**src/rtl/muldiv_unit_if.sv**
```systemverilog
// Handshake and data bundle between the core FSM (master) and the
// iterative multiply/divide unit (slave).
interface muldiv_unit_if #(
    parameter int XLEN = 32
);
    logic            start;
    logic [2:0]      func3;
    logic [XLEN-1:0] op1;
    logic [XLEN-1:0] op2;
    logic            busy;
    logic            done;
    logic [XLEN-1:0] result;

    modport master (
        output start, func3, op1, op2,
        input  busy, done, result
    );

    modport slave (
        input  start, func3, op1, op2,
        output busy, done, result
    );
endinterface

```
**src/rtl/muldiv_unit.sv**
```systemverilog
// Iterative RISC-V M-extension execute unit: shift-add multiply and
// restoring divide on operand magnitudes, one bit per cycle, fixed latency.
module muldiv_unit #(
    parameter int XLEN = 32
) (
    input  logic         clk,
    input  logic         reset,
    muldiv_unit_if.slave bus
);
    localparam int CNT_W = $clog2(XLEN) + 1;

    typedef enum logic [1:0] {
        ST_IDLE = 2'd0,
        ST_CALC = 2'd1,
        ST_DONE = 2'd2
    } state_t;

    state_t              state_r;
    state_t              state_nxt_s;
    logic                busy_r;
    logic                done_r;
    logic [XLEN-1:0]     result_r;
    logic [CNT_W-1:0]    cnt_r;
    logic [2:0]          func3_r;
    logic                neg1_r;
    logic                neg2_r;
    logic                div_zero_r;
    logic [XLEN-1:0]     opa_r;
    logic [XLEN-1:0]     opb_r;
    logic [2*XLEN-1:0]   wide_r;
    logic [2*XLEN-1:0]   prod_r;
    logic [XLEN-1:0]     rem_r;

    logic                op1_signed_s;
    logic                op2_signed_s;
    logic                neg1_s;
    logic                neg2_s;
    logic [XLEN-1:0]     mag1_s;
    logic [XLEN-1:0]     mag2_s;
    logic [2*XLEN-1:0]   prod_add_s;
    logic [XLEN:0]       rem_shift_s;
    logic [XLEN:0]       rem_trial_s;
    logic [XLEN-1:0]     rem_nxt_s;
    logic [XLEN-1:0]     quo_nxt_s;
    logic [2*XLEN-1:0]   prod_fix_s;
    logic [XLEN-1:0]     quo_fix_s;
    logic [XLEN-1:0]     rem_fix_s;
    logic [XLEN-1:0]     final_s;

    assign bus.busy   = busy_r;
    assign bus.done   = done_r;
    assign bus.result = result_r;

    // State register with registered busy/done flags derived from the next state
    always_ff @(posedge clk) begin
        if (reset) begin
            state_r <= ST_IDLE;
            busy_r  <= 1'b0;
            done_r  <= 1'b0;
        end else begin
            state_r <= state_nxt_s;
            busy_r  <= (state_nxt_s == ST_CALC);
            done_r  <= (state_nxt_s == ST_DONE);
        end
    end

    // Next-state logic; start is only looked at in IDLE
    always_comb begin
        state_nxt_s = state_r;
        case (state_r)
            ST_IDLE: begin
                if (bus.start) begin
                    state_nxt_s = ST_CALC;
                end else begin
                    state_nxt_s = ST_IDLE;
                end
            end
            ST_CALC: begin
                if (cnt_r == CNT_W'(1)) begin
                    state_nxt_s = ST_DONE;
                end else begin
                    state_nxt_s = ST_CALC;
                end
            end
            ST_DONE: state_nxt_s = ST_IDLE;
            default: state_nxt_s = ST_IDLE;
        endcase
    end

    // Operand sign decode and magnitude extraction at accept time
    always_comb begin
        op1_signed_s = 1'b0;
        op2_signed_s = 1'b0;
        case (bus.func3)
            3'b000, 3'b001, 3'b100, 3'b110: begin
                op1_signed_s = 1'b1;
                op2_signed_s = 1'b1;
            end
            3'b010: begin
                op1_signed_s = 1'b1;
                op2_signed_s = 1'b0;
            end
            3'b011, 3'b101, 3'b111: begin
                op1_signed_s = 1'b0;
                op2_signed_s = 1'b0;
            end
            default: begin
                op1_signed_s = 1'b0;
                op2_signed_s = 1'b0;
            end
        endcase
        neg1_s = op1_signed_s & bus.op1[XLEN-1];
        neg2_s = op2_signed_s & bus.op2[XLEN-1];
        mag1_s = neg1_s ? (XLEN'(0) - bus.op1) : bus.op1;
        mag2_s = neg2_s ? (XLEN'(0) - bus.op2) : bus.op2;
    end

    // One iteration of each datapath plus sign correction of the final value
    always_comb begin
        prod_add_s  = opb_r[0] ? (prod_r + wide_r) : prod_r;
        rem_shift_s = {rem_r, opa_r[XLEN-1]};
        rem_trial_s = rem_shift_s - {1'b0, opb_r};
        // Trial borrow in the top bit means the divisor did not fit: restore
        rem_nxt_s   = rem_trial_s[XLEN] ? rem_shift_s[XLEN-1:0] : rem_trial_s[XLEN-1:0];
        quo_nxt_s   = {opa_r[XLEN-2:0], ~rem_trial_s[XLEN]};
        prod_fix_s  = (neg1_r ^ neg2_r) ? ((2*XLEN)'(0) - prod_add_s) : prod_add_s;
        // A zero divisor must yield all ones regardless of the dividend sign
        quo_fix_s   = ((neg1_r ^ neg2_r) && !div_zero_r) ? (XLEN'(0) - quo_nxt_s) : quo_nxt_s;
        rem_fix_s   = neg1_r ? (XLEN'(0) - rem_nxt_s) : rem_nxt_s;
        final_s     = XLEN'(0);
        case (func3_r)
            3'b000:                 final_s = prod_fix_s[XLEN-1:0];
            3'b001, 3'b010, 3'b011: final_s = prod_fix_s[2*XLEN-1:XLEN];
            3'b100, 3'b101:         final_s = quo_fix_s;
            3'b110, 3'b111:         final_s = rem_fix_s;
            default:                final_s = XLEN'(0);
        endcase
    end

    // Datapath registers: latch on accept, iterate in CALC, write result on last step
    always_ff @(posedge clk) begin
        if (reset) begin
            cnt_r      <= CNT_W'(0);
            func3_r    <= 3'b000;
            neg1_r     <= 1'b0;
            neg2_r     <= 1'b0;
            div_zero_r <= 1'b0;
            opa_r      <= XLEN'(0);
            opb_r      <= XLEN'(0);
            wide_r     <= (2*XLEN)'(0);
            prod_r     <= (2*XLEN)'(0);
            rem_r      <= XLEN'(0);
            result_r   <= XLEN'(0);
        end else begin
            case (state_r)
                ST_IDLE: begin
                    if (bus.start) begin
                        cnt_r      <= CNT_W'(XLEN);
                        func3_r    <= bus.func3;
                        neg1_r     <= neg1_s;
                        neg2_r     <= neg2_s;
                        div_zero_r <= (bus.op2 == XLEN'(0));
                        opa_r      <= mag1_s;
                        opb_r      <= mag2_s;
                        wide_r     <= {XLEN'(0), mag1_s};
                        prod_r     <= (2*XLEN)'(0);
                        rem_r      <= XLEN'(0);
                    end
                end
                ST_CALC: begin
                    cnt_r <= cnt_r - CNT_W'(1);
                    if (func3_r[2]) begin
                        opa_r <= quo_nxt_s;
                        rem_r <= rem_nxt_s;
                    end else begin
                        prod_r <= prod_add_s;
                        wide_r <= {wide_r[2*XLEN-2:0], 1'b0};
                        opb_r  <= {1'b0, opb_r[XLEN-1:1]};
                    end
                    if (cnt_r == CNT_W'(1)) begin
                        result_r <= final_s;
                    end
                end
                ST_DONE: begin
                    cnt_r <= CNT_W'(0);
                end
                default: begin
                    cnt_r <= CNT_W'(0);
                end
            endcase
        end
    end
endmodule
```
**src/flat_wrapper.sv**
```systemverilog
// flat-port wrapper written by rule: the top's interface ports become plain ports
module muldiv_unit_flat 
#(
    parameter int XLEN = 32
)
  (clk, reset, bus_start, bus_func3, bus_op1, bus_op2, bus_busy, bus_done, bus_result);
  muldiv_unit_if #(.XLEN(XLEN)) bus_i ();
  input  logic clk;
  input  logic reset;
  input wire logic [$bits(bus_i.start)-1:0] bus_start;
  input wire logic [$bits(bus_i.func3)-1:0] bus_func3;
  input wire logic [$bits(bus_i.op1)-1:0] bus_op1;
  input wire logic [$bits(bus_i.op2)-1:0] bus_op2;
  output wire logic [$bits(bus_i.busy)-1:0] bus_busy;
  output wire logic [$bits(bus_i.done)-1:0] bus_done;
  output wire logic [$bits(bus_i.result)-1:0] bus_result;
  assign bus_i.start = bus_start;
  assign bus_i.func3 = bus_func3;
  assign bus_i.op1 = bus_op1;
  assign bus_i.op2 = bus_op2;
  assign bus_busy = bus_i.busy;
  assign bus_done = bus_i.done;
  assign bus_result = bus_i.result;
  muldiv_unit #(.XLEN(XLEN)) u_core (.clk(clk), .reset(reset), .bus(bus_i));
endmodule
```
**config.mk**
```make
export PLATFORM = asap7
export DESIGN_NAME = muldiv_unit_flat
export DESIGN_NICKNAME = d
export VERILOG_FILES = /design/src/rtl/muldiv_unit_if.sv /design/src/rtl/muldiv_unit.sv /design/src/flat_wrapper.sv
export SDC_FILE = /design/constraint.sdc
export NUM_CORES = 1
export LEC_CHECK = 0
export ABC_AREA = 1
export ABC_CLOCK_PERIOD_IN_PS = 660
export CORE_MARGIN = 0.5
export CORE_UTILIZATION = 55
export CORNER = TC
export DETAILED_ROUTE_END_ITERATION = 16
export DONT_BUFFER_PORTS = 1
export PLACE_DENSITY = 0.83
export SETUP_SLACK_MARGIN = 40.0
export SYNTH_ARGS = -nofsm -noshare
export SYNTH_HDL_FRONTEND = slang
export SYNTH_SLANG_ARGS = --single-unit
```
**constraint.sdc**
```tcl
# times in ps, capacitances in fF
create_clock -name clk -period 660 [get_ports clk]
set_input_delay 33 -clock clk [delete_from_list [all_inputs] [get_ports clk]]
set_output_delay 33 -clock clk [all_outputs]
set_load 1 [all_outputs]
```
# == Word level (Yosys, flattened, before mapping) ==
# Memory sizes are Yosys's and may differ from the RTL's.
# Cells that the tools add are included.
# classes
muxes,28
n_addsub,8
n_eq_ne,14
reduce_logical,13
bitwise,4
# op_table
operator,n
$mux 64,6
$mux 32,11
$pmux 64 s2,2
$pmux 32 s2,3
$pmux 32 s4,1
$sub 1x32->32 const A,4
$add 64x64->64,1
$sub 1x64->64 const A,1
$sub 33x32->33,1
$logic_not 32->1,1
$eq 3x3->1 const B,4
$pmux 6 s2,1
$eq 3x2->1 const B,2
$eq 6x1->1 const B,1
$mux 6,1
$reduce_and 3->1,2
$sub 6x1->6 const B,1
$eq 2x1->1 const B,2
$ne 2x2->1 const B,2
$pmux 2 s2,1
$reduce_and 2->1,2
$reduce_or 2->1,2
$eq 3x1->1 const B,1
$logic_not 3->1,1
other kinds (12),13
# word_totals
memories,1
regBits,272
romBits,16
out_inout_bits,34
input_bits,70
# mem_list
memory,depth,word_bits,rd,rd_clocked_by_memory_dff,write_ports,line,source
(name not given),8,2,1,0,0,muldiv_unit.sv:94,case (bus.func3)

# == Logic depth before layout (Yosys ltp) ==
# Gate-level depths: netlist of the first run.
# logic_depth
word_depth,5
depth_mapped,25
mapped_depth_nobuf,24

# == Worst setup path before layout of the first run ==
# No wires, ideal clock.
# synth_timing
kind,reg-to-reg
startpoint,register u_core.wide_r[1]
endpoint,"register u_core.result_r[4], in the netlist u_core.bus.result[4]"
n_path_buf,0
period_less_slack_ps,570.8
t_arrival_ps,550.2
stages_incl_launch_ff,23
path_slack_ps,89.2
path_cell_list,DFFHQNx1 INVx1 FAx1 INVx1 NAND2x1 OAI21x1 XOR2x2 AOI21x1 INVx1 NOR2x1 NAND2x1 INVx2 NAND3x1 NOR2x1 INVx1 NOR2x1 NAND2x1 NOR2x1 AND2x2 XOR2x2 OAI21x1 NAND2x1 AOI21x1
# synth_between
elab_chain_cells,5
# synth_rtl
item,line,source
"start, declared",muldiv_unit.sv:30,logic [2*XLEN-1:0] wide_r;
"start signal, assigned",muldiv_unit.sv:150,wide_r <= (2*XLEN)'(0);
"start signal, assigned",muldiv_unit.sv:165,"wide_r <= {XLEN'(0), mag1_s};"
"start signal, assigned",muldiv_unit.sv:177,"wide_r <= {wide_r[2*XLEN-2:0], 1'b0};"
$add 64x64->64 (*),muldiv_unit.sv:120,prod_add_s = opb_r[0] ? (prod_r + wide_r) : prod_r;
$mux 64 (*),muldiv_unit.sv:120,
$sub 1x64->64,muldiv_unit.sv:126,prod_fix_s = (neg1_r ^ neg2_r) ? ((2*XLEN)'(0) - prod_add_s) : prod_add_s;
$mux 64 (*),muldiv_unit.sv:126,
$pmux 32 s4 (*),muldiv_unit.sv:131,case (func3_r)
"end signal, assigned",muldiv_unit.sv:181,result_r <= final_s;
"end, declared",muldiv_unit.sv:22,logic [XLEN-1:0] result_r;
# Every way passes the cells marked *; elsewhere a longest branch is shown, timed or not.
# A chain may end at the register's enable or synchronous reset.

# == Final worst setup path of the first run ==
# layout_timing
startpoint,register u_core.wide_r[9]
endpoint,"register u_core.result_r[13], in the netlist u_core.bus.result[13]"
# The elaborated chain is that of the path after synthesis.

==> results_dict.tcl, run 1 <==
set metrics [dict create \
    status "finished, violations left" \
    violations "hold timing" \
    ctsLongestPathBuffers 3 \
    die_area_sq_um 905 \
    maxSlewViolCount 0 \
    num_vias 36900 \
    avgSynthCellArea_sq_um 0.107 \
    routabilityCongestion 0.654 \
    grt_overflow 0 \
    crit_type "reg -> reg" \
    synthDistinctLibCells 47 \
    syn_nets 4406 \
    layout_common_cells "INVx1, NOR2x1, NAND2x1, AOI21x1, OAI21x1" \
    setup_ws_ps 49.4 \
    routedWlPerCell_um 2.52 \
    place_area_sq_um 463 \
    grt_max_degree 118 \
    area_growth_pct 4.56 \
    nFillCells 4099 \
    n_antenna_cell 0 \
    cts_max_level 1 \
    critPathLaunchType "flip-flop" \
    hpwl_um 9380 \
    rows 107 \
    drive_above_1_share 0.246 \
    grt_use_total 0.153 \
    yosysSeqAreaShare 0.169 \
    yosys_warnings 1 \
    drtIter0Drc 650 \
    grt_setup_unrepaired "true" \
    cts_num_sinks 270 \
    hold_viol_final 3 \
    leakage_nw 459 \
    detail-route-antenna-nets 0 \
    timing.hold.worst.class "in -> reg" \
    io_pins 104 \
    crit_top_cell "AOI21x1" \
    clock_latency_ps 92 \
    cts_root_buf "BUFx8" \
    drc 0 \
    maxCapViolCount 0 \
    io_buffers 0 \
    p_total_mw 1.78 \
    tns_ps 0 \
    critPathBufInv 3 \
    cp_slowest_cell "DFFHQNx2" \
    fin_hold_ws_ps -2.35 \
    clk_pin_slew_ps 17 \
    fin_nets 4466 \
    period_share 0.925 \
    crit_start "u_core.wide_r[9]" \
    pre_cts_ws_ps 30.0 \
    critPathArrivalTime_ps 684 \
    required_ps 734 \
    final_common_cell "INVx1" \
    worst_pin_slew_ps 310 \
    endpoint_kind "flip-flop" \
    max_stage_delay_ps 78 \
    r2r_start "u_core.wide_r[9]" \
    finClkSkew_ps 9.94 \
    crit_chain "XOR2x2, NAND2x1, OAI21x1, AOI21x1, AOI21x1, NOR2x1, OAI21x1, XOR2x2, AOI21x1, NAND2x1, BUFx3, NOR2x1, INVx1, NOR2x1, INVx1, OAI21x1, XOR2x2, NAND2x1, AOI21x1" \
    ys_ff_latch 270 \
    min-delay-start "reset" \
    firstDrtPassIters 4 \
    synthesis.area_sq_um 465 \
    core_sq_um 838 \
    fin_crit_ps 611 \
    grt_pass1_wl_um 17500 \
    synthCells 4334 \
    setup_viol 0 \
    grt_pass1_vias 32200 \
    finalWirelength_um 11800 \
    start_util 0.555 \
    routed_via_density 7.90 \
    fp.dieH_um 30.1 \
    p_per_area_mw_per_mm2 3670 \
    cts_buffers 18 \
    fmaxAchievable_mhz 1640 \
    slew_headroom 0.0303 \
    cts_tree "built" \
    critPathTopFamily "compound AO/OA/AOI/OAI gates" \
    fin_area_sq_um 486 \
    dieWidth_um 30.1 \
    crit_path_max_fanout 5 \
    vdd_ir_drop_max_v 0.00259 \
]
## worst reg2reg max path, delay by kind of cell (launching register included)
kind / cells / stage delay (ps)
simple gates: 6 / 150
buf+inv: 3 / 63
compound gates: 7 / 177
xor+xnor: 3 / 127
flops: 1 / 78
## final cells by class
type / count / area [sq um] / share of cell area
Clock buffer: 30 / 8.27 / 0.0170
Sequential cell: 270 / 78.8 / 0.162
Clock inverter: 1 / 0.102 / 0.000210
Tap cell: 268 / 7.81 / 0.0161
Multi-Input combinational cell: 3221 / 343 / 0.705
Timing Repair Buffer: 241 / 20.0 / 0.0411
Inverter: 642 / 28.4 / 0.0585
## cell usage after synthesis (all sizes together)
cell | number | area share
NOR2 | 550 | 0.10
OA22 | 2 | 0.00063
FA | 2 | 0.00088
AND3 | 108 | 0.020
OA21 | 146 | 0.032
AND5 | 3 | 0.00075
AOI221 | 28 | 0.012
XNOR2 | 79 | 0.027
AO31 | 1 | 0.00050
OR5 | 3 | 0.00075
AND4 | 20 | 0.0044
INV | 642 | 0.061
AOI21 | 398 | 0.10
AOI22 | 4 | 0.0013
AO22 | 53 | 0.015
DFFHQN | 270 | 0.17
MAJ | 11 | 0.0031
AOI211 | 3 | 0.0011
NOR3 | 34 | 0.012
AO21 | 276 | 0.052
AND2 | 298 | 0.056
OR4 | 5 | 0.0011
AO32 | 28 | 0.0070
OR3 | 54 | 0.010
NAND2 | 500 | 0.095
OR2 | 15 | 0.0028
OAI22 | 17 | 0.0053
OAI21 | 323 | 0.081
XOR2 | 190 | 0.066
NAND3 | 46 | 0.017
OA211 | 20 | 0.0050
AO221 | 4 | 0.0013
BUF | 201 | 0.034
## metrics by stage
stage          cells  utilization
5_1_grt         4673        0.581
3_5_place_dp    4458        0.553
4_1_cts         4636        0.576
3_3_place_gp    4458        0.553
6_report        4673        0.581
2_1_floorplan   4334            -
## registers in the layout (all words and copies together), names as in the netlist
name / flops
u_core.bus.busy: 1
u_core.bus.result: 32
u_core.cnt_r: 6
u_core.div_zero_r: 1
u_core.func3_r: 3
u_core.neg1_r: 1
u_core.neg2_r: 1
u_core.opa_r: 32
u_core.opb_r: 32
u_core.prod_r: 64
u_core.rem_r: 32
u_core.state_r: 1
u_core.wide_r: 64
## worst paths after layout
check / end / slack, ps / depth (start not counted)
worst max-delay path: u_core.bus.result[13] / 49 / 19
worst max register to register: u_core.bus.result[13] / 49 / 19
worst min register to register: u_core.bus.result[7] / 67 / 2
worst min-delay path: u_core.rem_r[5] / -2 / 2
## what timing repair did
item	CTS	global route
pin swaps	4	21
hold endpoints to repair	120	4
setup buffers	4	36
setup endpoints to repair	14	23
hold buffers	143	1
## cells by family (layout without fill, tap and decap cells)
family                     after synthesis  in the layout  synth area share
and+or+nand+nor                       1636           1636             0.325
AOI/OAI and AO/OA                     1303           1303             0.314
buffers and inverters                  843            914            0.0947
DFF                                    270            270             0.169
xor gates and xnor gates               269            269            0.0929
adders and majority gates               13             13           0.00398
## report_power, final
part,internal (mW),total [mW],switching [mW]
Clock,0.265,0.456,0.190
Sequential,0.526,0.566,0.0398
Combinational,0.313,0.763,0.450
Total,1.10,1.78,0.680
## per-layer routing
| layer | global-route usage | vias to the layer above | wire, um |
|---|---|---|---|
| M1 | - | 14100 | - |
| M2 | 0.354 | 19900 | 3950 |
| M6 | 0 | 0 | 10 |
| M7 | 0 | - | 0 |
| M3 | 0.316 | 2695 | 5760 |
| M5 | 0.0210 | 10 | 265 |
| M4 | 0.0483 | 200 | 1790 |
No activity file was read; power rests on OpenSTA's default activity.
==> run 2, diff against run 1 <==
ABC_CLOCK_PERIOD_IN_PS = 550   (was 660)
CORE_ASPECT_RATIO = 1.25   (was not set)
PLACE_DENSITY = 0.86   (was 0.83)
clock period = 550 ps   (was 660 ps; I/O delays follow)
==> results_dict.tcl, run 2 (synthesis gave the netlist of run 1 again) <==
set metrics [dict create \
    required_ps 624 \
    routabilityCongestion 0.672 \
    critPathLaunchType "flip-flop" \
    n_antenna_cell 0 \
    hpwl_um 9770 \
    cts_buffers 18 \
    firstDrtPassIters 4 \
    slew_headroom -0.373 \
    rows 120 \
    leakage_nw 542 \
    fin_crit_ps 578 \
    worst_pin_slew_ps 439 \
    area_growth_pct 13.9 \
    maxSlewViolCount 59 \
    seqCellArea_sq_um 78.8 \
    drive_above_1_share 0.324 \
    detail-route-antenna-nets 0 \
    timing.hold.worst.class "in -> reg" \
    hold_viol_final 1 \
    instances_no_fill 5158 \
    drc 0 \
    finClkSkew_ps 12.2 \
    endpoint_kind "flip-flop" \
    status "finished, violations left" \
    dieWidth_um 27.0 \
    fin_hold_ws_ps -1.09 \
    finalWirelength_um 13600 \
    layout_common_cells "INVx1, NOR2x1, NAND2x1, BUFx3, AOI21x1" \
    p_total_mw 2.26 \
    crit_type "reg -> reg" \
    period_share 1.05 \
    grt_use_total 0.171 \
    nFillCells 3397 \
    cts_tree "built" \
    min_path_cells 3 \
    place_area_sq_um 496 \
    fmaxAchievable_mhz 1730 \
    grt_overflow 0 \
    fin_nets 4917 \
    cts_max_level 1 \
    cts_num_sinks 270 \
    critPathArrivalTime_ps 652 \
    grt_max_degree 118 \
    start_util 0.554 \
    final_common_cell "INVx1" \
    routed_via_density 7.94 \
    vdd_ir_drop_max_v 0.00303 \
    grt_setup_unrepaired "true" \
    place_inst 4834 \
    p_per_area_mw_per_mm2 4270 \
    fin_area_sq_um 530 \
    fp.dieH_um 33.5 \
    grt_pass1_vias 36900 \
    ctsLongestPathBuffers 3 \
    setup_viol 28 \
    maxCapViolCount 0 \
    die_area_sq_um 905 \
    multi_input_area_sq_um 345 \
    largestRegisters "u_core.prod_r: 64 flops, u_core.wide_r: 64 flops" \
    cts_root_buf "BUFx8" \
    violations "hold timing, slew limit, setup timing" \
    rr_worst_depth 24 \
    setup_ws_ps -28.0 \
    grt_pass1_wl_um 19600 \
    drtIter0Drc 698 \
    core_sq_um 840 \
    crit_path_max_fanout 15 \
    clk_pin_slew_ps 18 \
    routedWlPerCell_um 2.63 \
    io_pins 104 \
    clock_latency_ps 96 \
    io_buffers 0 \
    num_vias 41000 \
]
run 2: per-stage QoR:
stage / hold slack [ps] / util / setup slack [ps] / TNS [ps]
global route: 0.0770 / 0.631 / -37.4 / -788
CTS: 0.0641 / 0.624 / -12.9 / -77.7
global placement: 35.6 / 0.590 / -2.63 / -3.05
finish: -1.09 / 0.631 / -28.0 / -435
floorplan: 38.3 / - / -10.4 / -26.4
detailed placement: 35.7 / 0.590 / -11.6 / -53.9
run 2: path summary, 6_finish.rpt:
path                         startpoint                    end  slack [ps]
setup reg to reg       u_core.opa_r[31]  u_core.bus.result[30]         -28
hold reg to reg   u_core.bus.result[23]  u_core.bus.result[23]          67
hold / removal                    reset        u_core.opb_r[2]          -1
setup / recovery       u_core.opa_r[31]  u_core.bus.result[30]         -28
run 2: layer usage:
| metal | GRT usage | routed length (um) | up-vias |
|---|---|---|---|
| M1 | - | - | 15000 |
| M2 | 0.336 | 3660 | 21600 |
| M3 | 0.390 | 7150 | 3760 |
| M4 | 0.0356 | 1880 | 565 |
| M5 | 0.0607 | 854 | 10 |
| M6 | 0.000138 | 4 | 4 |
| M7 | 0.00166 | 13 | - |
run 2: worst max-delay path: stages (launching register included):
cell      delay, ps
DFFHQNx1         60
INVx2            18
NOR2x2           15
FAx1             35
NAND2x1          21
AOI21x1          24
NAND2x2          15
AOI21x1          20
OAI21x1          25
BUFx3            30
NAND3x2          19
NAND2x2          15
BUFx6f           27
AOI21x1          34
INVx1            17
NAND2x1          18
INVx1            14
NAND2x1          25
OAI21x1          15
NAND2x1          28
NOR2x2           14
AND2x2           23
NOR2x1           13
NOR2x1           13
AOI21x1          13
run 2: area by class of cell:
cell class,count,share of cell area
repair buffers,692,0.114
inverters,642,0.0541
flip-flops and latches,270,0.149
well taps,301,0.0166
clock inverters,9,0.00349
multi-input cells,3221,0.650
clock buffers,23,0.0125
run 2: timing repair:
action | in CTS | in global routing
hold endpoints to repair | 134 | 0
hold buffers | 188 | 0
gates cloned | 1 | 0
setup endpoints to repair | 32 | 33
setup buffers | 55 | 48
pin swaps | 83 | 84
run 2: report_power, final:
part / switching [mW] / leakage, nW / internal, mW / total [mW]
Clock: 0.251 / 11.7 / 0.267 / 0.518
Combinational: 0.608 / 471 / 0.472 / 1.08
Sequential: 0.0359 / 60.1 / 0.630 / 0.666
Total: 0.895 / 542 / 1.37 / 2.26
==> run 3, diff against run 2 <==
ABC_AREA = not set   (was 1)
==> results_dict.tcl, run 3 <==
set metrics [dict create \
    num_vias 44400 \
    fin_nets 4621 \
    finClkSkew_ps 11.4 \
    fin_util 0.669 \
    routed_via_density 9.14 \
    leakage_nw 618 \
    period_share 1.24 \
    required_ps 632 \
    slew_headroom -0.140 \
    min-delay-start "bus_func3[1]" \
    avgSynthCellArea_sq_um 0.121 \
    violations "slew limit, setup timing" \
    start_util 0.556 \
    clk_pin_slew_ps 19 \
    ctsLongestPathBuffers 3 \
    crit_type "reg -> reg" \
    yosys_most_used_dff "DFFHQNx1" \
    die_area_sq_um 886 \
    grt_pass1_wl_um 21600 \
    status "finished, violations left" \
    ys_top_cells_by_count "AND2x2, BUFx2, DFFHQNx1" \
    critPathArrivalTime_ps 766 \
    syn_nets 3835 \
    crit_path_max_fanout 5 \
    synth_most_common_cell "AND2x2" \
    drtIter0Drc 1345 \
    maxSlewViolCount 43 \
    synthCells 3763 \
    endpoint_kind "flip-flop" \
    finalWirelength_um 15800 \
    firstDrtPassIters 7 \
    fp.dieH_um 33.1 \
    dr_wl_m4_um 2690 \
    synthDistinctLibCells 48 \
    setup_viol 34 \
    dieWidth_um 26.7 \
    nFillCells 3264 \
    crit_start "u_core.prod_r[0]" \
    detail-route-antenna-nets 0 \
    synthesis.area_sq_um 455 \
    cts_tree "built" \
    clock_latency_ps 95 \
    reg2reg_slack_ps -134 \
    n_antenna_cell 0 \
    cts_max_level 1 \
    wl_m2_um 3830 \
    drive_above_1_share 0.541 \
    cts_buffers 18 \
    worst_pin_slew_ps 365 \
    hpwl_um 11000 \
    pre_cts_ws_ps -105 \
    io_pins 104 \
    synth_top_area_frac 0.173 \
    hold_viol_final 0 \
    fin_hold_ws_ps 3.58 \
    endpoint "u_core.bus.result[8]" \
    setup_ws_ps -134 \
    synth_area_leaders "DFFHQNx1, XNOR2x2, AND2x2, XOR2x2, OA21x2" \
    cts_num_sinks 270 \
    grt_use_total 0.194 \
    timing.hold.worst.class "in -> reg" \
    synth_top_area_cell "DFFHQNx1" \
    maxCapViolCount 0 \
    rows 118 \
    p_per_area_mw_per_mm2 4120 \
    vdd_ir_drop_max_v 0.00253 \
    routed-wl-m3_um 7960 \
    cts_root_buf "BUFx8" \
    r2r-end "u_core.bus.result[8]" \
    ys_ff_latch 270 \
    grt_max_degree 123 \
    area_growth_pct 20.3 \
    grt_pass1_vias 38700 \
    io_buffers 0 \
    rr_worst_depth 18 \
    routabilityCongestion 0.659 \
    grt_overflow 0 \
    r2r_start "u_core.prod_r[0]" \
    critPathLaunchType "flip-flop" \
    grt_setup_unrepaired "true" \
    final_common_cell "BUFx3" \
    layout_common_cells "BUFx3, AND2x2, DFFHQNx1, XNOR2x2, NAND2x1" \
    core_sq_um 817 \
    largestRegisters "u_core.prod_r: 64 flops, u_core.wide_r: 64 flops" \
    synth-async-reset-ratio 0 \
    drc 0 \
    fmaxAchievable_mhz 1460 \
    yosysSeqAreaShare 0.173 \
    fin_crit_ps 684 \
    routedWlPerCell_um 3.26 \
    yosys_warnings 1 \
]
-- run 3: changes by cell type after synthesis, moves of 156 or more --
cell	change
AOI21x1	-344
NAND2x1	-266
XNOR2x2	+156
INVx1	-427
NOR2x1	-404
OAI21x1	-253
-- run 3: what timing repair did --
item	4_1_cts	5_1_grt
hold endpoints to repair	128	0
hold buffers	149	0
setup endpoints to repair	41	59
pin swaps	11	123
setup buffers	5	44
-- run 3: worst min-delay path by stage --
stage	depth (start not counted)	end	slack [ps]
6_report	4	u_core.func3_r[1]	4
5_1_grt	3	u_core.opb_r[13]	-1
4_1_cts	4	u_core.wide_r[12]	0.3
3_5_place_dp	2	u_core.div_zero_r	42
3_3_place_gp	2	u_core.div_zero_r	42
2_1_floorplan	2	u_core.div_zero_r	41
-- run 3: per-layer routing --
layer,share of wire,global-route usage
M2,0.24,0.372
M3,0.50,0.419
M4,0.17,0.0580
M5,0.081,0.0900
M6,0.0016,0.00216
M7,0.0026,0.00280
-- run 3: worst max-delay path, cell delays in order, from the launching register on --
cell and delay (ps):
DFFHQNx1 60, NOR2x1 21, FAx1 31, OA211x2 56
OR5x1 62, AO21x1 33, AOI221x1 17, AO221x1 34
AND2x2 23, AND5x2 38, AND5x2 37, AND4x2 42
AND4x2 40, BUFx3 24, AO21x1 24, OA21x2 26
XNOR2x2 35, AO221x1 30, OA211x2 36
-- run 3: cell families after synthesis --
logic type / after synthesis / share of synthesized area
and+or+nand+nor: 1385 / 0.283
AOI/OAI and AO/OA: 1187 / 0.330
buffers and inverters: 505 / 0.0686
xor gates and xnor gates: 382 / 0.135
DFF: 270 / 0.173
adders and majority gates: 34 / 0.0101
-- run 3: through the flow --
stage	instances	cell area (sq um)	setup TNS (ps)	power (mW)
final	4857	547	-3658	2.25
after CTS	4813	540	-3002	2.17
after global placement	4627	521	-2510	1.65
after global routing	4857	547	-3665	2.27
after floorplan	3763	458	-4876	1.44
after detailed placement	4627	521	-2875	1.66
-- run 3: power breakdown --
| group | total [mW] | internal (mW) | leakage [nW] | switching, mW |
|---|---|---|---|---|
| clock network | 0.492 | 0.251 | 10.5 | 0.241 |
| logic | 1.09 | 0.557 | 548 | 0.531 |
| registers | 0.672 | 0.628 | 60.0 | 0.0439 |
| total | 2.25 | 1.44 | 618 | 0.816 |
-- run 3: area by class of cell --
cell class                      instances  area, sq um  share of cell area
Timing Repair Buffer                 1063         94.1               0.172
Inverter                              208         9.23              0.0169
Tap cell                              296         8.63              0.0158
Multi-Input combinational cell       2988          349               0.638
Clock inverter                          4        0.365            0.000666
Sequential cell                       270         78.8               0.144
Clock buffer                           28         6.66              0.0122
